Note: the PDK is modified. The flow below ran on IHP SG13G2 with a modified .lib file, in which the cells' delays, pin capacitances and power were randomly rescaled. The results are therefore not those of the original IHP SG13G2. The other PDK files (.lef, .gds, wire RC) are unchanged.

### src/rtl/demux_2_pkg.sv
// demux_2_pkg: shared constants and types for the 2-way demux router.
//   WORD_SIZE_DEFAULT : default data word width
//   COUNT_W           : width of the optional per-output transfer counters
//   buf_state_e       : occupancy state of one 2-entry output buffer
package demux_2_pkg;

  localparam int unsigned WORD_SIZE_DEFAULT = 32;
  localparam int unsigned COUNT_W           = 16;

  typedef enum logic [1:0] {
    EMPTY = 2'd0,
    HALF  = 2'd1,
    FULL  = 2'd2
  } buf_state_e;

endpackage

### src/rtl/demux_2_buf.sv
// demux_2_buf: 2-entry valid/ready FIFO used as one output of the demux router.
// Optional feature macro: DEMUX_2_COUNT_EN (adds count_o transfer counter).
// Ports:
//   clk, rst     : clock, synchronous active-high reset
//   push_i       : write push_data_i this cycle (caller guarantees space or a pop)
//   push_data_i  : word to write
//   pop_ready_i  : sink accepts the head word
//   valid_o      : head word valid
//   data_o       : head word (0 after reset)
//   full_o       : both entries occupied
//   count_o      : completed output transfers, wraps at 2**COUNT_W (macro only)
module demux_2_buf
  import demux_2_pkg::*;
#(
  parameter int unsigned WORD_SIZE = WORD_SIZE_DEFAULT
) (
  input  logic                 clk,
  input  logic                 rst,
  input  logic                 push_i,
  input  logic [WORD_SIZE-1:0] push_data_i,
  input  logic                 pop_ready_i,
  output logic                 valid_o,
  output logic [WORD_SIZE-1:0] data_o,
`ifdef DEMUX_2_COUNT_EN
  output logic [COUNT_W-1:0]   count_o,
`endif
  output logic                 full_o
);

  buf_state_e           state_q, state_d;
  logic [WORD_SIZE-1:0] head_q, head_d;
  logic [WORD_SIZE-1:0] tail_q, tail_d;
  logic                 valid_q, valid_d;
  logic                 pop;

  assign pop = valid_q && pop_ready_i;

  always_comb begin
    state_d = state_q;
    head_d  = head_q;
    tail_d  = tail_q;
    unique case (state_q)
      EMPTY: begin
        if (push_i) begin
          head_d  = push_data_i;
          state_d = HALF;
        end
      end
      HALF: begin
        case ({push_i, pop})
          2'b10: begin
            tail_d  = push_data_i;
            state_d = FULL;
          end
          2'b01: state_d = EMPTY;
          // Single entry replaced in place: old head leaves, new word becomes head.
          2'b11: head_d = push_data_i;
          default: ;
        endcase
      end
      FULL: begin
        if (pop) begin
          head_d = tail_q;
          if (push_i) begin
            tail_d = push_data_i;
          end else begin
            state_d = HALF;
          end
        end
      end
      default: state_d = EMPTY;
    endcase
    valid_d = (state_d != EMPTY);
  end

`ifdef DEMUX_2_COUNT_EN
  logic [COUNT_W-1:0] count_q, count_d;

  always_comb begin
    count_d = count_q;
    if (pop) begin
      count_d = count_q + COUNT_W'(1);
    end
  end

  assign count_o = count_q;
`endif

  always_ff @(posedge clk) begin
    if (rst) begin
      state_q <= EMPTY;
      head_q  <= '0;
      tail_q  <= '0;
      valid_q <= 1'b0;
`ifdef DEMUX_2_COUNT_EN
      count_q <= '0;
`endif
    end else begin
      state_q <= state_d;
      head_q  <= head_d;
      tail_q  <= tail_d;
      valid_q <= valid_d;
`ifdef DEMUX_2_COUNT_EN
      count_q <= count_d;
`endif
    end
  end

  assign valid_o = valid_q;
  assign data_o  = head_q;
  assign full_o  = (state_q == FULL);

endmodule

### src/rtl/demux_2_router.sv
// demux_2_router: routes a valid/ready input stream to one of two buffered outputs.
// Optional feature macro: DEMUX_2_COUNT_EN (adds out0_count/out1_count ports).
// Ports:
//   clk, rst                 : clock, synchronous active-high reset
//   in_valid/in_ready        : input handshake
//   in_data, in_sel          : input word and destination (0 -> out0, 1 -> out1)
//   outN_valid/outN_ready    : output handshakes, N = 0, 1
//   outN_data                : output buffer head words
//   outN_count               : per-output transfer counters (macro only)
module demux_2_router
  import demux_2_pkg::*;
#(
  parameter int unsigned WORD_SIZE = WORD_SIZE_DEFAULT,
  parameter int unsigned BUF_DEPTH = 2
) (
  input  logic                 clk,
  input  logic                 rst,
  input  logic                 in_valid,
  output logic                 in_ready,
  input  logic [WORD_SIZE-1:0] in_data,
  input  logic                 in_sel,
  output logic                 out0_valid,
  input  logic                 out0_ready,
  output logic [WORD_SIZE-1:0] out0_data,
  output logic                 out1_valid,
  input  logic                 out1_ready,
`ifdef DEMUX_2_COUNT_EN
  output logic [COUNT_W-1:0]   out0_count,
  output logic [COUNT_W-1:0]   out1_count,
`endif
  output logic [WORD_SIZE-1:0] out1_data
);

  if (BUF_DEPTH != 2) begin : g_bad_depth
    $error("demux_2_router: only BUF_DEPTH == 2 is supported");
  end

  logic full0, full1;
  logic push0, push1;

  // A FULL buffer can still accept when its sink drains the head in the same cycle.
  // Only the selected buffer matters, so a stalled out0 also blocks traffic for out1.
  always_comb begin
    in_ready = 1'b0;
    if (!rst) begin
      if (in_sel) begin
        in_ready = !full1 || out1_ready;
      end else begin
        in_ready = !full0 || out0_ready;
      end
    end
  end

  assign push0 = in_valid && in_ready && !in_sel;
  assign push1 = in_valid && in_ready && in_sel;

  demux_2_buf #(
    .WORD_SIZE (WORD_SIZE)
  ) u_buf0 (
    .clk         (clk),
    .rst         (rst),
    .push_i      (push0),
    .push_data_i (in_data),
    .pop_ready_i (out0_ready),
    .valid_o     (out0_valid),
    .data_o      (out0_data),
`ifdef DEMUX_2_COUNT_EN
    .count_o     (out0_count),
`endif
    .full_o      (full0)
  );

  demux_2_buf #(
    .WORD_SIZE (WORD_SIZE)
  ) u_buf1 (
    .clk         (clk),
    .rst         (rst),
    .push_i      (push1),
    .push_data_i (in_data),
    .pop_ready_i (out1_ready),
    .valid_o     (out1_valid),
    .data_o      (out1_data),
`ifdef DEMUX_2_COUNT_EN
    .count_o     (out1_count),
`endif
    .full_o      (full1)
  );

endmodule

### config.mk
export PLATFORM = ihp-sg13g2
export DESIGN_NAME = demux_2_router
export DESIGN_NICKNAME = d
export VERILOG_FILES = /design/src/rtl/demux_2_pkg.sv /design/src/rtl/demux_2_buf.sv /design/src/rtl/demux_2_router.sv
export SDC_FILE = /design/constraint.sdc
export NUM_CORES = 1
export LEC_CHECK = 0
export BUFFER_PORTS_ARGS = -buffer_cell sg13g2_buf_2
export CAP_MARGIN = 10
export CORE_MARGIN = 22
export CORE_UTILIZATION = 55
export DETAILED_ROUTE_END_ITERATION = 7
export HOLD_SLACK_MARGIN = 0.03
export LIB_FILES = /design/modified/sg13g2_stdcell_typ_1p20V_25C.lib
export PLACE_DENSITY = 0.79
export SETUP_SLACK_MARGIN = 0.15
export SLEW_MARGIN = 10
export SYNTH_ARGS = -nofsm -noshare
export SYNTH_HDL_FRONTEND = slang
export SYNTH_SLANG_ARGS = --single-unit
### constraint.sdc
create_clock -name clk -period 0.92 [get_ports clk]
set_input_delay 0.138 -clock clk [delete_from_list [all_inputs] [get_ports clk]]
set_output_delay 0.138 -clock clk [all_outputs]
set_load 0.02 [all_outputs]
### ihp-sg13g2_excerpts/config.mk
# Excerpt of ihp-sg13g2/config.mk
# A value set with ?= is a default, which the design's own settings replace.
export DONT_USE_CELLS += \
sg13g2_lgcp_1 \
sg13g2_sighold \
sg13g2_slgcp_1 \
sg13g2_dfrbp_2
export IO_PLACER_V ?= Metal2
export IO_PLACER_H ?= Metal3
export CORE_MARGIN ?= 17.5
export PLACE_DENSITY ?= 0.65
export MIN_ROUTING_LAYER    ?= Metal2
export MAX_ROUTING_LAYER    ?= Metal5
### ihp-sg13g2_excerpts/tech.lef
# Excerpt of ihp-sg13g2/lef/sg13g2_tech.lef
LAYER Metal2
  TYPE ROUTING ;
  DIRECTION VERTICAL ;
  PITCH 0.48 ;
  WIDTH 0.20 ;
END Metal2
LAYER Metal3
  TYPE ROUTING ;
  DIRECTION HORIZONTAL ;
  PITCH 0.42 ;
  WIDTH 0.20 ;
END Metal3
LAYER Metal4
  TYPE ROUTING ;
  DIRECTION VERTICAL ;
  PITCH 0.48 ;
  WIDTH 0.20 ;
END Metal4
LAYER Metal5
  TYPE ROUTING ;
  DIRECTION HORIZONTAL ;
  PITCH 0.42 ;
  WIDTH 0.20 ;
END Metal5
# Excerpt of ihp-sg13g2/lef/sg13g2_stdcell.lef
SITE CoreSite
  CLASS CORE ;
  SIZE 0.48 BY 3.78 ;
END CoreSite
### ihp-sg13g2_excerpts/setRC.tcl
# Excerpt of ihp-sg13g2/setRC.tcl
# kohm/um and pF/um, for estimates until the routed wires are extracted.
set_layer_rc -layer Metal2 -resistance 2.53519E-03 -capacitance 1.69121E-04
set_layer_rc -layer Metal3 -resistance 1.54329E-03 -capacitance 1.82832E-04
set_layer_rc -layer Metal4 -resistance 6.31424E-04 -capacitance 1.66454E-04
set_layer_rc -layer Metal5 -resistance 6.84051E-04 -capacitance 8.57431E-05
set_wire_rc -signal -resistance 2.07259E-03 -capacitance 1.73072E-04
set_wire_rc -clock -resistance 2.48603E-03 -capacitance 1.44812E-04
### ihp-sg13g2_excerpts/modified/cells.lib
/* Modified .lib (not the original IHP SG13G2 values) */
/* An excerpt, not the whole library; the values are the modified ones that the flow read. Cells:
   for some kinds of gate, the type with the most instances after synthesis of the first run. It
   also covers part of the worst setup path after layout of the first run. Delay tables are given
   for some arcs of that path, cut to the rows and columns near its slews and loads. Of an arc's
   conditions, only those that set its delay on the path are kept. Further tables are examples, with
   their first few index points only. Other cells, attributes and tables are omitted. */
/* /design/modified/sg13g2_stdcell_typ_1p20V_25C.lib (modified) */
library (sg13g2_stdcell_typ_1p20V_25C) {
  delay_model : table_lookup;
  capacitive_load_unit (1,pf);
  leakage_power_unit : "1pW";
  time_unit : "1ns";
  voltage_unit : "1V";
  input_threshold_pct_fall : 50;
  input_threshold_pct_rise : 50;
  nom_voltage : 1.2;
  output_threshold_pct_fall : 50;
  output_threshold_pct_rise : 50;
  slew_lower_threshold_pct_fall : 20;
  slew_lower_threshold_pct_rise : 20;
  slew_upper_threshold_pct_fall : 80;
  slew_upper_threshold_pct_rise : 80;
  power_lut_template (POWER_7x7ds1) {
    variable_1 : input_transition_time;
    variable_2 : total_output_net_capacitance;
  }
  lu_table_template (TIMING_DELAY_7x7ds1) {
    variable_1 : input_net_transition;
    variable_2 : total_output_net_capacitance;
  }
  power_lut_template (passive_POWER_7x1ds1) {
    variable_1 : input_transition_time;
  }
  cell (sg13g2_a21oi_1) {
    area : 9.072;
    cell_leakage_power : 57.2385;
    pin (Y) {
      direction : "output";
      function : "!((A1*A2)+B1)";
      max_capacitance : 0.3;
    }
    pin (A1) {
      direction : "input";
      capacitance : 0.00250155;
    }
    pin (A2) {
      direction : "input";
      capacitance : 0.00253108;
    }
    pin (B1) {
      direction : "input";
      capacitance : 0.00238898;
    }
  }
  cell (sg13g2_a22oi_1) {
    area : 10.8486;
    pin (Y) {
      direction : "output";
      function : "!((A1*A2)+(B1*B2))";
      max_capacitance : 0.3;
      timing () {
        related_pin : "A1";
        timing_sense : negative_unate;
        timing_type : combinational;
        when : "(A2 * B1)";
        cell_rise (TIMING_DELAY_7x7ds1) {
          index_1 ("0.0186, 0.0966");
          index_2 ("0.001, 0.0234, 0.039");
          values ( \
            "0.0308229, 0.105763, 0.157172", \
            "0.046756, 0.124748, 0.176369" \
          );
        }
      }
    }
    pin (A1) {
      direction : "input";
      capacitance : 0.002576;
    }
    pin (A2) {
      direction : "input";
      capacitance : 0.00256942;
    }
    pin (B1) {
      direction : "input";
      capacitance : 0.00252143;
    }
    pin (B2) {
      direction : "input";
      capacitance : 0.00250277;
    }
  }
  cell (sg13g2_and2_1) {
    area : 9.072;
    cell_leakage_power : 100.455;
    pin (X) {
      direction : "output";
      function : "(A*B)";
      max_capacitance : 0.3;
      timing () {
        related_pin : "A";
        timing_sense : positive_unate;
        timing_type : combinational;
        cell_rise (TIMING_DELAY_7x7ds1) {
          index_1 ("0.0186, 0.0966");
          index_2 ("0.001, 0.0234");
          values ( \
            "0.0331487, 0.067541", \
            "0.0492436, 0.0841225" \
          );
        }
      }
    }
    pin (A) {
      direction : "input";
      capacitance : 0.00226288;
    }
    pin (B) {
      direction : "input";
      capacitance : 0.00225715;
    }
  }
  cell (sg13g2_buf_1) {
    area : 7.2576;
    cell_leakage_power : 88.2536;
    pin (X) {
      direction : "output";
      function : "A";
      max_capacitance : 0.3;
    }
    pin (A) {
      direction : "input";
      capacitance : 0.00205968;
    }
  }
  cell (sg13g2_buf_2) {
    area : 9.072;
    pin (X) {
      direction : "output";
      function : "A";
      max_capacitance : 0.6;
      timing () {
        related_pin : "A";
        timing_sense : positive_unate;
        timing_type : combinational;
        cell_rise (TIMING_DELAY_7x7ds1) {
          index_1 ("0.0186, 0.0966");
          index_2 ("0.001, 0.0468, 0.078");
          values ( \
            "0.033641, 0.0757212, 0.10198", \
            "0.056105, 0.0988338, 0.125064" \
          );
        }
      }
    }
    pin (A) {
      direction : "input";
      capacitance : 0.00238353;
    }
  }
  cell (sg13g2_buf_4) {
    area : 14.5152;
    pin (X) {
      direction : "output";
      function : "A";
      max_capacitance : 1.2;
      timing () {
        related_pin : "A";
        timing_sense : positive_unate;
        timing_type : combinational;
        cell_rise (TIMING_DELAY_7x7ds1) {
          index_1 ("0.0186, 0.0966");
          index_2 ("0.001, 0.0936");
          values ( \
            "0.0425176, 0.0878832", \
            "0.0675372, 0.113612" \
          );
        }
      }
    }
    pin (A) {
      direction : "input";
      capacitance : 0.00336896;
    }
  }
  cell (sg13g2_dfrbpq_1) {
    area : 48.9888;
    cell_leakage_power : 408.413;
    pin (Q) {
      direction : "output";
      function : "IQ";
      max_capacitance : 0.3;
    }
    pin (CLK) {
      direction : "input";
      capacitance : 0.00238192;
      internal_power () {
        rise_power (passive_POWER_7x1ds1) {
          index_1 ("0.0186, 0.0966, 0.174");
          values ( \
            "0.0150236, 0.0144983, 0.0145342" \
          );
        }
      }
    }
    pin (D) {
      direction : "input";
      capacitance : 0.00122087;
    }
    pin (RESET_B) {
      direction : "input";
      capacitance : 0.00437453;
    }
    ff (IQ,IQN) {
      clear : "RESET_B'";
      clocked_on : "CLK";
      next_state : "D";
    }
  }
  cell (sg13g2_dfrbpq_2) {
    area : 50.8032;
    pin (Q) {
      direction : "output";
      function : "IQ";
      max_capacitance : 0.6;
      timing () {
        related_pin : "CLK";
        timing_sense : non_unate;
        timing_type : rising_edge;
        cell_fall (TIMING_DELAY_7x7ds1) {
          index_1 ("0.0186, 0.0966, 0.174");
          index_2 ("0.001, 0.0468, 0.078");
          values ( \
            "0.130101, 0.178752, 0.206098", \
            "0.159411, 0.208006, 0.235381", \
            "0.179157, 0.227748, 0.255126" \
          );
        }
      }
    }
    pin (CLK) {
      direction : "input";
      capacitance : 0.00238999;
    }
    pin (D) {
      direction : "input";
      capacitance : 0.00122402;
    }
    pin (RESET_B) {
      direction : "input";
      capacitance : 0.00441242;
    }
    ff (IQ,IQN) {
      clear : "RESET_B'";
      clocked_on : "CLK";
      next_state : "D";
    }
  }
  cell (sg13g2_inv_1) {
    area : 5.4432;
    cell_leakage_power : 47.8824;
    pin (Y) {
      direction : "output";
      function : "!(A)";
      max_capacitance : 0.3;
      timing () {
        related_pin : "A";
        timing_sense : negative_unate;
        timing_type : combinational;
        cell_rise (TIMING_DELAY_7x7ds1) {
          index_1 ("0.0186, 0.0966");
          index_2 ("0.001, 0.0234");
          values ( \
            "0.013984, 0.0577299", \
            "0.0270867, 0.0866177" \
          );
        }
      }
    }
    pin (A) {
      direction : "input";
      capacitance : 0.00309685;
    }
  }
  cell (sg13g2_mux2_1) {
    area : 18.144;
    cell_leakage_power : 162.584;
    pin (X) {
      direction : "output";
      function : "(!S*A0)+(S*A1)";
      max_capacitance : 0.3;
      timing () {
        related_pin : "S";
        timing_sense : negative_unate;
        timing_type : combinational;
        when : "(A0 * !A1)";
        cell_fall (TIMING_DELAY_7x7ds1) {
          index_1 ("0.0186, 0.0966");
          index_2 ("0.001, 0.0234");
          values ( \
            "0.120588, 0.178075", \
            "0.149633, 0.207057" \
          );
        }
      }
      internal_power () {
        related_pin : "S";
        rise_power (POWER_7x7ds1) {
          index_1 ("0.0186, 0.0966");
          index_2 ("0.001, 0.0234");
          values ( \
            "0.0163382, 0.0170233", \
            "0.0161738, 0.0168241" \
          );
        }
      }
    }
    pin (A0) {
      direction : "input";
      capacitance : 0.00250249;
    }
    pin (A1) {
      direction : "input";
      capacitance : 0.00259615;
    }
    pin (S) {
      direction : "input";
      capacitance : 0.00454528;
    }
  }
  cell (sg13g2_nand2_1) {
    area : 7.2576;
    cell_leakage_power : 43.8726;
    pin (Y) {
      direction : "output";
      function : "!(A*B)";
      max_capacitance : 0.3;
      timing () {
        related_pin : "A";
        timing_sense : negative_unate;
        timing_type : combinational;
        cell_rise (TIMING_DELAY_7x7ds1) {
          index_1 ("0.0186, 0.0966");
          index_2 ("0.001, 0.0234, 0.039");
          values ( \
            "0.0122677, 0.0469046, 0.0702518", \
            "0.023601, 0.069937, 0.0941171" \
          );
        }
      }
    }
    pin (A) {
      direction : "input";
      capacitance : 0.00297251;
    }
    pin (B) {
      direction : "input";
      capacitance : 0.00306746;
    }
  }
  cell (sg13g2_nor2b_1) {
    area : 9.072;
    cell_leakage_power : 67.7342;
    pin (Y) {
      direction : "output";
      function : "!(A+!B_N)";
      max_capacitance : 0.3;
      internal_power () {
        related_pin : "B_N";
        rise_power (POWER_7x7ds1) {
          index_1 ("0.0186, 0.0966, 0.174");
          index_2 ("0.001, 0.0234, 0.039");
          values ( \
            "0.00729095, 0.00757044, 0.00755049", \
            "0.00712447, 0.00748222, 0.00763876", \
            "0.00706874, 0.00739733, 0.00740874" \
          );
        }
      }
    }
    pin (A) {
      direction : "input";
      capacitance : 0.00333277;
    }
    pin (B_N) {
      direction : "input";
      capacitance : 0.00258316;
    }
  }
  cell (sg13g2_nor2b_2) {
    area : 12.7008;
    pin (Y) {
      direction : "output";
      function : "!(A+!B_N)";
      max_capacitance : 0.6;
      timing () {
        related_pin : "B_N";
        timing_sense : positive_unate;
        timing_type : combinational;
        cell_fall (TIMING_DELAY_7x7ds1) {
          index_1 ("0.0186, 0.0966, 0.174");
          index_2 ("0.001, 0.0468");
          values ( \
            "0.0343243, 0.0635907", \
            "0.0523516, 0.0821323", \
            "0.0644262, 0.094891" \
          );
        }
      }
    }
    pin (A) {
      direction : "input";
      capacitance : 0.00646568;
    }
    pin (B_N) {
      direction : "input";
      capacitance : 0.00305574;
    }
  }
  cell (sg13g2_o21ai_1) {
    area : 9.072;
    cell_leakage_power : 107.644;
    pin (Y) {
      direction : "output";
      function : "!((A1+A2)*B1)";
      max_capacitance : 0.3;
      timing () {
        related_pin : "A1";
        timing_sense : negative_unate;
        timing_type : combinational;
        cell_rise (TIMING_DELAY_7x7ds1) {
          index_1 ("0.0186, 0.0966, 0.174");
          index_2 ("0.001, 0.0234");
          values ( \
            "0.0581521, 0.194555", \
            "0.082953, 0.222748", \
            "0.0990791, 0.246876" \
          );
        }
      }
    }
    pin (A1) {
      direction : "input";
      capacitance : 0.0034727;
    }
    pin (A2) {
      direction : "input";
      capacitance : 0.00344082;
    }
    pin (B1) {
      direction : "input";
      capacitance : 0.00330592;
    }
  }
  cell (sg13g2_tiehi) {
    area : 7.2576;
    cell_leakage_power : 38.3236;
    pin (L_HI) {
      direction : "output";
      function : "1";
    }
  }
}
(results with the modified .lib)
# The excerpt's cells in the synthesized netlist of the first run
synth_cell_usage:
  columns: ["cell_type", "count", "total_area_um2"]
  rows:
  - ["dfrbpq_1", 134, 6564.5]
  - ["nor2b_1", 132, 1197.5]
  - ["mux2_1", 130, 2358.7]
  - ["nand2_1", 97, 704.0]
  - ["a21oi_1", 71, 644.1]
  - ["buf_1", 29, 210.5]
  - ["buf_2", 13, 117.9]
  - ["buf_4", 8, 116.1]
  - ["inv_1", 6, 32.7]
  - ["o21ai_1", 4, 36.3]
  - ["a22oi_1", 3, 32.5]
  - ["and2_1", 2, 18.1]
  - ["nor2b_2", 1, 12.7]
  - ["tiehi", 1, 7.3]
  - ["other types (12)", 60, 751.2]
  - ["all cells", 691, 12804.1]

# Slew, load and delay along the final worst setup path of the first run
# With extracted wires. A load is pins plus wire; the timer also models wire resistance, so a delay can differ from the table's value at that load.
layout_path_start:
  kind: "register to register"
  launch_clk_at_ns: 0.1975
layout_arcs:
  columns: ["cell_type", "arc", "edges", "wire_delay_in_ns", "input_transition_ns", "fanout", "load_pF", "arc_delay_ns", "t_out_ns"]
  rows:
  - ["dfrbpq_2", "CLK to Q", "rise to fall", 0.0000, 0.0124, 4, 0.0179, 0.1456, 0.3430]
  - ["nor2b_2", "B_N to Y", "fall to fall", 0.0003, 0.0313, 4, 0.0214, 0.0502, 0.3935]
  - ["buf_2", "A to X", "fall to fall", 0.0002, 0.0240, 5, 0.0365, 0.0664, 0.4601]
  - ["a22oi_1", "A1 to Y", "fall to rise", 0.0002, 0.0408, 2, 0.0120, 0.0724, 0.5328]
  - ["buf_4", "A to X", "rise to rise", 0.0001, 0.0761, 8, 0.0557, 0.0867, 0.6195]
  - ["buf_2", "A to X", "rise to rise", 0.0028, 0.0433, 8, 0.0509, 0.0857, 0.7080]
  - ["mux2_1", "S to X", "rise to fall", 0.0008, 0.0663, 1, 0.0018, 0.1403, 0.8491]
layout_capture:
  t_arrival_ns: 0.8491
  required_time_ns: 1.0298
  setup_slack_ns: 0.1808

(results with the modified .lib)
==> results of run 1 <==
-- path summary, 6_finish.rpt --
check / start / endpoint / slack (ns)
max: u_buf1.state_q[1] / u_buf1.data_o[13] / 0.18
min: rst / u_buf1.valid_o / 0.04
max reg2reg: u_buf1.state_q[1] / u_buf1.data_o[13] / 0.18
min reg2reg: u_buf1.state_q[1] / u_buf1.valid_o / 0.21
-- area by class of cell --
cell class                      instances  area share [%]
Tie cell                              134            5.96
Sequential cell                       134            40.3
Multi-Input combinational cell        492            33.8
Clock buffer                           55            9.55
Timing Repair Buffer                  185            10.2
Inverter                                6           0.200
-- cells in the mapped netlist, types with 4 or more instances --
cell | instances | area [um2]
dfrbpq_1 | 134 | 6560
nor2b_1 | 132 | 1200
mux2_1 | 130 | 2360
nand2_1 | 97 | 704
a21oi_1 | 71 | 644
nand2b_1 | 35 | 318
buf_1 | 29 | 210
buf_2 | 13 | 118
buf_4 | 8 | 116
inv_1 | 6 | 32.7
buf_8 | 5 | 118
o21ai_1 | 4 | 36.3
-- critical path, cell delays in order (launching register included) --
cell and delay (ns):
dfrbpq_2 0.15, nor2b_2 0.05, buf_2 0.07, a22oi_1 0.07, buf_4 0.09, buf_2 0.09, mux2_1 0.14
-- repair_timing --
action                                  CTS  global route
pin swaps                                 0             0
resized for setup                         7            20
endpoints found under the setup margin   20            68
-- metal layers --
metal | up-vias | GRT usage, %
Metal5 | - | 0
Metal4 | 0 | 0.0230
Metal3 | 71 | 12.0
Metal2 | 2329 | 20.8
Metal1 | 2888 | -
-- registers in the layout, indices dropped and copies added, names as in the netlist --
signal and count:
u_buf0.data_o 32, u_buf0.state_q 2, u_buf0.tail_q 32, u_buf0.valid_o 1
u_buf1.data_o 32, u_buf1.state_q 2, u_buf1.tail_q 32, u_buf1.valid_o 1
-- metrics by stage --
stage | cell area, um2 | power (uW)
floorplan | 13800 | 11800
global placement | 14700 | 12000
detailed placement | 14700 | 12000
CTS | 16200 | 20200
global route | 16300 | 20600
finish | 16300 | 20200
-- report_power, final --
group	internal [uW]	switching [uW]	total, uW
Clock	6190	1950	8140
Combinational	532	425	957
Sequential	11000	45.0	11100
Total	17700	2420	20200
-- kinds of logic (layout without fill, tap and decap cells) --
| family | Yosys count | in the layout | share of synthesized area, % |
|---|---|---|---|
| buffers and inverters | 64 | 246 | 5.71 |
| muxes | 130 | 130 | 18.4 |
| AOI/OAI and AO/OA | 82 | 82 | 6.01 |
| other | 1 | 134 | 0.0567 |
| DFF | 134 | 134 | 51.3 |
| and+or+nand+nor | 280 | 280 | 18.5 |
-- placed cells by master (no fill, tap or decap), types with 4 or more instances in the layout --
cell type / instances
mux2_1: 130
tiehi: 134
a21oi_1: 71
buf_4: 8
buf_8: 36
o21ai_1: 4
buf_16: 16
nand2_1: 96
dfrbpq_2: 4
buf_2: 127
nor2b_1: 131
nand2b_1: 35
dfrbpq_1: 130
buf_1: 53
inv_1: 6
==> flow_summary_export.csv, run 1 <==
group,metric,value,unit
outcome,status,"finished with violations",
outcome,violations,"fanout limit",
global_route,grt_pass1_wl,35.2,mm
clock_tree,clock_latency,0.21,ns
timing,final.setup_skew,0.0130,ns
final_layout,nFillCells,1035,
routing,routed_wl,23.1,mm
setup_path,path_max_fanout,8,
final_layout,regArea,6570,um2
final_layout,post-route-util,70.9,%
synthesis,syn_area,12800,um2
setup_path,required,1.03,ns
placement,numPlacedInstances,951,
routing,vias,5288,
global_route,gr-total-overflow,0,
synthesis,ys_warn_count,1,
clock_tree,cts.hold.buffers_added,0,
synthesis,synthCells,691,
timing,hold_ws,0.0388,ns
routing,detailedRoute.firstPassIterationCount,4,
placement,place_hpwl,17.4,mm
timing,setup_ws,0.181,ns
final_layout,syn_to_final_growth,27.4,%
setup_path,startpoint_type,"register",
clock_tree,clk_pin_slew_worst_paths,0.01,ns
timing,rsz0062_at_grt,"true",
clock_tree,clock_sinks,134,
routing,post-route-drc-count,0,
timing,setup_violations,0,
pwr,ir_drop,13700,uV
placement,routabilityCongestion,0.519,
worst_hold_path,min_path_type,"input port to register",
synthesis,ys_seq_elements,134,
global_route,grtUsageTotal,7.96,%
clock_tree,cts_tree,"done",
timing,period_share,80.4,%
setup_path,worst_setup_path_end_kind,"register",
final_layout,multi_input_area,5510,um2
routing,metal2Wirelength,12.9,mm
die,num_rows,40,
clock_tree,cts-root-buf,"buf_8",
die,core_area,23000,um2
placement,port_buffers,104,
clock_tree,cts_setup_buffers,0,
timing,hold_viol,0,
pwr,p_leak,0.369,uW
global_route,grt_pass1_vias,5408,
timing,worstMarginPinSlew,0.168,ns
flow_run,cap_violations,0,
die,die_y,197,um
routing,route.metal4.wl,505,um
routing,wl_per_cell,23.0,um
timing,drv_slew,0,
final_layout,antenna_cells,0,
final_layout,final_layout_size_suffix_gt1_share,19.6,%
timing,max_slew_margin,93.3,%
setup_path,rr_worst_depth,6,
routing,vias_per_cell,5.26,
final_layout,nets,1040,
clock_tree,clock_path_buffers,3,
pwr,power.density,1240,nW/um2
routing,drt_iter0_drc,280,
worst_hold_path,whs_path_depth,2,
global_route,antenna_found_initial,0,
timing,tns,0,ns
global_route,grt_max_degree,17,
die,start_util,55.7,%
clock_tree,htreeDepth,5,
routing,detail-route-antenna-nets,0,
clock_tree,cts_buffers,49,
synthesis,synth_ff_type,"dfrbpq_1",
die,tap_cells,0,
synthesis,synth-seq-area-share,51.3,%
synthesis,ys_types,26,
routing,route.metal3.wl,9.69,mm
routing,top_layer,"Metal4",
synthesis,avgSynthCellArea,18.5,um2
setup_path,worst_ep_arrival_time,0.85,ns
final_layout,fin_cells,1006,
timing,fmax,1.35,GHz
die,io_pins,105,
die,die_w,197,um
setup_path,path_class,"register to register",
placement,post-place-ws,0.101,ns
timing,drv_fanout,1,
timing,layout_min_cycle_time,0.739,ns
die,die-area,38600,um2
Power figures use the tool's default switching activity.
==> run 2, diff against run 1 <==
- clock period: 0.92 -> 0.8 ns (I/O delays scaled with it)
(results with the modified .lib)
==> flow_summary_export.csv, run 2 (synthesis gave the netlist of run 1 again) <==
group,metric,value,unit
die,start_util,55.7,%
global_route,antenna_found_initial,0,
final_layout,post-route-util,77.1,%
placement,place_hpwl,17.6,mm
die,tap_cells,0,
die,die_w,197,um
clock_tree,clock_sinks,134,
timing,final.setup_skew,0.00730,ns
placement,routabilityCongestion,0.528,
clock_tree,cts_tree,"done",
global_route,grt_pass1_wl,40.3,mm
clock_tree,clock_latency,0.20,ns
final_layout,nFillCells,916,
global_route,grt_max_degree,17,
global_route,grt_pass1_vias,5920,
setup_path,rr_worst_depth,12,
timing,hold_ws,0.0837,ns
routing,routed_wl,26.9,mm
flow_run,cap_violations,0,
routing,detailedRoute.firstPassIterationCount,4,
global_route,grtUsageTotal,9.10,%
outcome,status,"finished with violations",
pwr,comb_power_share,5.5,%
setup_path,cp_cell_sequence,"nor2b_2, buf_2, mux2_1, buf_1, buf_1, buf_2, buf_1, buf_1, buf_1, buf_1, a22oi_1, nor2_1",
setup_path,crit_top_cell,"buf_1",
setup_path,max_stage_delay,0.15,ns
die,die_y,197,um
global_route,gr-total-overflow,0,
final_layout,regArea,6570,um2
pwr,seqPwrFrac,54.2,%
timing,drv_slew,0,
clock_tree,htreeDepth,5,
placement,post-place-ws,0.00890,ns
timing,fmax,1.32,GHz
routing,post-route-drc-count,0,
timing,period_share,94.9,%
clock_tree,cts_buffers,49,
placement,postPlaceCellArea,14800,um2
setup_path,slowest_stage,"dfrbpq_2",
timing,max_slew_margin,95.6,%
die,io_pins,105,
final_layout,antenna_cells,0,
pwr,swShare,12.4,%
routing,detail-route-antenna-nets,0,
die,core_area,23000,um2
timing,tns,0,ns
routing,drt_iter0_drc,440,
final_layout,final_common_cell,"buf_2",
setup_path,cp.depth,12,
setup_path,startpoint_type,"register",
timing,drv_fanout,1,
worst_hold_path,min_path_type,"input port to register",
routing,vias,5775,
setup_path,cpLargestDelayFamily,"buffers and inverters",
routing,wl_per_cell,25.1,um
setup_path,path_class,"register to register",
final_layout,fin_area,17700,um2
die,num_rows,40,
setup_path,required,0.91,ns
final_layout,final_layout_size_suffix_gt1_share,23.4,%
outcome,violations,"fanout limit",
setup_path,worst-path-buf-inv,8,
timing,rsz0062_at_grt,"true",
pwr,p_sw,2900,uW
clock_tree,clk_pin_slew_worst_paths,0.02,ns
worst_hold_path,whs_path_depth,2,
pwr,ir_drop,12800,uV
routing,vias_per_cell,5.39,
final_layout,layout_common_cells,"141 x buf_2, 134 x tiehi, 130 x mux2_1",
setup_path,worst_setup_path_end_kind,"register",
die,die-area,38600,um2
pwr,power.density,1320,nW/um2
setup_path,path_max_fanout,3,
clock_tree,clock_path_buffers,3,
setup_path,worst_ep_arrival_time,0.87,ns
final_layout,syn_to_final_growth,38.4,%
pwr,pwr-share-clk,40.2,%
pwr,internal-power,20600,uW
final_layout,multi_input_area,5560,um2
final_layout,nets,1104,
pwr,p_leak,0.343,uW
clock_tree,cts-root-buf,"buf_8",
timing,worstMarginPinSlew,0.109,ns
timing,layout_min_cycle_time,0.760,ns
timing,hold_viol,0,
placement,port_buffers,104,
timing,setup_ws,0.0404,ns
timing,setup_violations,0,
run 2: layout make-up:
type                            instances  share of cell area, %
Sequential cell                       134                   37.1
Multi-Input combinational cell        492                   31.4
Timing Repair Buffer                  249                   17.1
Clock buffer                           56                   8.83
Tie cell                              134                   5.49
Inverter                                6                  0.184
run 2: stage by stage:
stage | cells | power [uW]
floorplan | 824 | 13500
global placement | 951 | 13900
detailed placement | 951 | 13900
CTS | 1059 | 23400
global route | 1071 | 23900
finish | 1071 | 23500
run 2: worst reg2reg max path: cells and delay by family, from the launching register on:
family                 cells  stage delay (ns)
muxes                      1             0.08
DFF                        1             0.15
AOI/OAI and AO/OA          1             0.04
buffers and inverters      8             0.31
and+or+nand+nor            2             0.09
run 2: routing by layer:
layer | part of all wire (%) | routed length (um) | global-route usage, %
Metal3 | 40 | 10600 | 13.3
Metal4 | 3.7 | 1000 | 0.311
Metal2 | 57 | 15200 | 24.1
Metal5 | 0.011 | 3 | 0
run 2: final timing paths:
path | to | slack (ns) | start
min reg2reg | u_buf1.valid_o | 0.23 | u_buf1.state_q[0]
max | u_buf1.state_q[0] | 0.04 | u_buf1.state_q[1]
min | u_buf0.tail_q[19] | 0.08 | in_data[19]
max reg2reg | u_buf1.state_q[0] | 0.04 | u_buf1.state_q[1]
run 2: power by group through the flow:
stage	Combinational [uW]	Sequential, uW	Clock [uW]
finish	1300	12700	9450
global placement	1090	12800	0
global route	1390	12700	9820
floorplan	707	12800	0
CTS	1220	12700	9470
detailed placement	1100	12800	0
run 2: timing repair:
item	CTS	global route
setup buffers	52	12
hold buffers	0	0
endpoints found under the setup margin	129	132
resized for setup	75	34
pin swaps	5	7
endpoints found under the hold margin	0	0
==> run 3, diff against run 2 <==
--- a/config.mk
+++ b/config.mk
@@ -10,3 +10,3 @@
 export CORE_MARGIN = 22
-export CORE_UTILIZATION = 55
+export CORE_UTILIZATION = 50
 export DETAILED_ROUTE_END_ITERATION = 7
@@ -14,3 +14,3 @@
 export LIB_FILES = /design/modified/sg13g2_stdcell_typ_1p20V_25C.lib
-export PLACE_DENSITY = 0.79
+export PLACE_DENSITY = 0.72
 export SETUP_SLACK_MARGIN = 0.15
==> constraint.sdc (replaced) <==
create_clock -name clk -period 0.8 [get_ports clk]
set_input_delay 0.16 -clock clk [delete_from_list [all_inputs] [get_ports clk]]
set_output_delay 0.16 -clock clk [all_outputs]
set_load 0.02 [all_outputs]
(results with the modified .lib)
==> flow_summary_export.csv, run 3 (synthesis gave the netlist of run 1 again) <==
group,metric,value,unit
outcome,status,"finished with violations",
outcome,violations,"fanout limit, setup timing",
clock_tree,htreeDepth,5,
global_route,grtUsageTotal,7.94,%
final_layout,final_layout_size_suffix_gt1_share,25.0,%
pwr,internal-power,20700,uW
pwr,p_sw,2840,uW
timing,hold_ws,0.112,ns
timing,max_slew_margin,95.5,%
clock_tree,clock_path_buffers,3,
setup_path,worst_ep_arrival_time,0.93,ns
die,die_w,204,um
global_route,grt_max_degree,17,
routing,drt_iter0_drc,302,
clock_tree,clk_pin_slew_worst_paths,0.02,ns
timing,fmax,1.24,GHz
flow_run,cap_violations,0,
routing,detail-route-antenna-nets,0,
clock_tree,cts_tree,"done",
timing,setup_violations,1,
final_layout,fin_area,18500,um2
timing,layout_min_cycle_time,0.808,ns
timing,final.setup_skew,0.0299,ns
clock_tree,clock_sinks,134,
global_route,grt_pass1_wl,38.0,mm
setup_path,crit_top_cell,"buf_1",
routing,detailedRoute.firstPassIterationCount,6,
setup_path,startpoint_type,"register",
timing,drv_fanout,1,
placement,place_hpwl,17.6,mm
pwr,seqPwrFrac,54.2,%
setup_path,cp_cell_sequence,"buf_2, buf_8, nor2b_2, buf_1, buf_1, buf_1, buf_1, buf_1, buf_1, buf_1, buf_1, buf_2, buf_2, nand3_1, a21oi_2",
final_layout,nFillCells,1068,
pwr,comb_power_share,6.0,%
routing,post-route-drc-count,0,
routing,vias_per_cell,5.19,
clock_tree,clock_latency,0.21,ns
final_layout,layout_common_cells,"134 x tiehi, 130 x mux2_1, 129 x nor2b_1",
die,die-area,41600,um2
placement,postPlaceCellArea,14900,um2
setup_path,slowest_stage,"dfrbpq_2",
routing,wl_per_cell,23.8,um
timing,period_share,101,%
setup_path,max_stage_delay,0.14,ns
die,num_rows,42,
timing,worstMarginPinSlew,0.114,ns
final_layout,final_common_cell,"tiehi",
global_route,gr-total-overflow,0,
die,io_pins,105,
global_route,grt_pass1_vias,5779,
placement,routabilityCongestion,0.533,
die,tap_cells,0,
die,core_area,25400,um2
pwr,p_leak,0.423,uW
die,start_util,50.5,%
setup_path,path_max_fanout,2,
timing,setup_ws,-0.00810,ns
routing,routed_wl,26.3,mm
setup_path,path_class,"register to register",
setup_path,worst_setup_path_end_kind,"register",
timing,drv_slew,0,
final_layout,syn_to_final_growth,44.7,%
die,die_y,204,um
global_route,antenna_found_initial,0,
pwr,pwr-share-clk,39.8,%
clock_tree,cts_buffers,49,
timing,hold_viol,0,
timing,rsz0062_at_grt,"true",
pwr,ir_drop,15400,uV
pwr,swShare,12.1,%
setup_path,required,0.92,ns
final_layout,nets,1136,
final_layout,antenna_cells,0,
worst_hold_path,min_path_type,"input port to register",
routing,vias,5722,
pwr,power.density,1270,nW/um2
clock_tree,cts-root-buf,"buf_8",
placement,port_buffers,104,
## run 3: through the flow
step           worst slack (ns)  cells  power (uW)  TNS (ns)  utilization, %
3_3_place_gp            -0.0170    956       13900    -0.137            58.8
4_1_cts                  0.0251   1057       23400         0            67.8
2_1_floorplan             0.127    824       13600         0               -
3_5_place_dp            -0.0220    956       13900    -0.194            58.8
6_report               -0.00810   1103       23500  -0.00810            73.0
5_1_grt                 -0.0479   1103       24100    -0.871            73.0
## run 3: what timing repair did
action	CTS	global route
gates resized for setup	57	98
setup buffers	45	37
hold buffers	0	9
hold endpoints to repair	0	12
setup endpoints to repair	129	155
pin swaps	2	9
## run 3: path summary, 6_finish.rpt
check	from	endpoint	slack [ns]	cells past startpoint
hold reg to reg	u_buf1.state_q[0]	u_buf1.valid_o	0.26	2
hold / removal	in_data[20]	u_buf1.tail_q[20]	0.11	2
setup / recovery	u_buf0.state_q[1]	u_buf0.state_q[1]	-0.008	15
setup reg to reg	u_buf0.state_q[1]	u_buf0.state_q[1]	-0.008	15
## run 3: cell type report
class	instances	area (um2)	area share, %
Inverter	6	32.7	0.176
Multi-Input combinational cell	492	5560	30.0
Tie cell	134	973	5.25
Clock buffer	56	1570	8.45
Sequential cell	134	6600	35.6
Timing Repair Buffer	281	3800	20.5
## run 3: routing by layer
layer,part of all wire (%),routed length (um),track usage (%)
Metal2,54,14300,19.5
Metal3,42,11000,12.7
Metal4,3.8,1000,0.341
Metal5,0.011,3,0
## run 3: power by group through the flow
stage	Combinational [uW]	Clock (uW)	Sequential [uW]
floorplan	717	0	12800
global placement	1120	0	12800
detailed placement	1120	0	12800
CTS	1220	9450	12700
global route	1520	9850	12800
finish	1410	9380	12700
## run 3: critical path, delay by kind of cell (launching register included)
kind | cells | cell delay [ns]
AND/OR/NAND/NOR | 2 | 0.07
AO/OA/AOI/OAI | 1 | 0.04
flip-flops | 1 | 0.14
buffers and inverters | 12 | 0.47
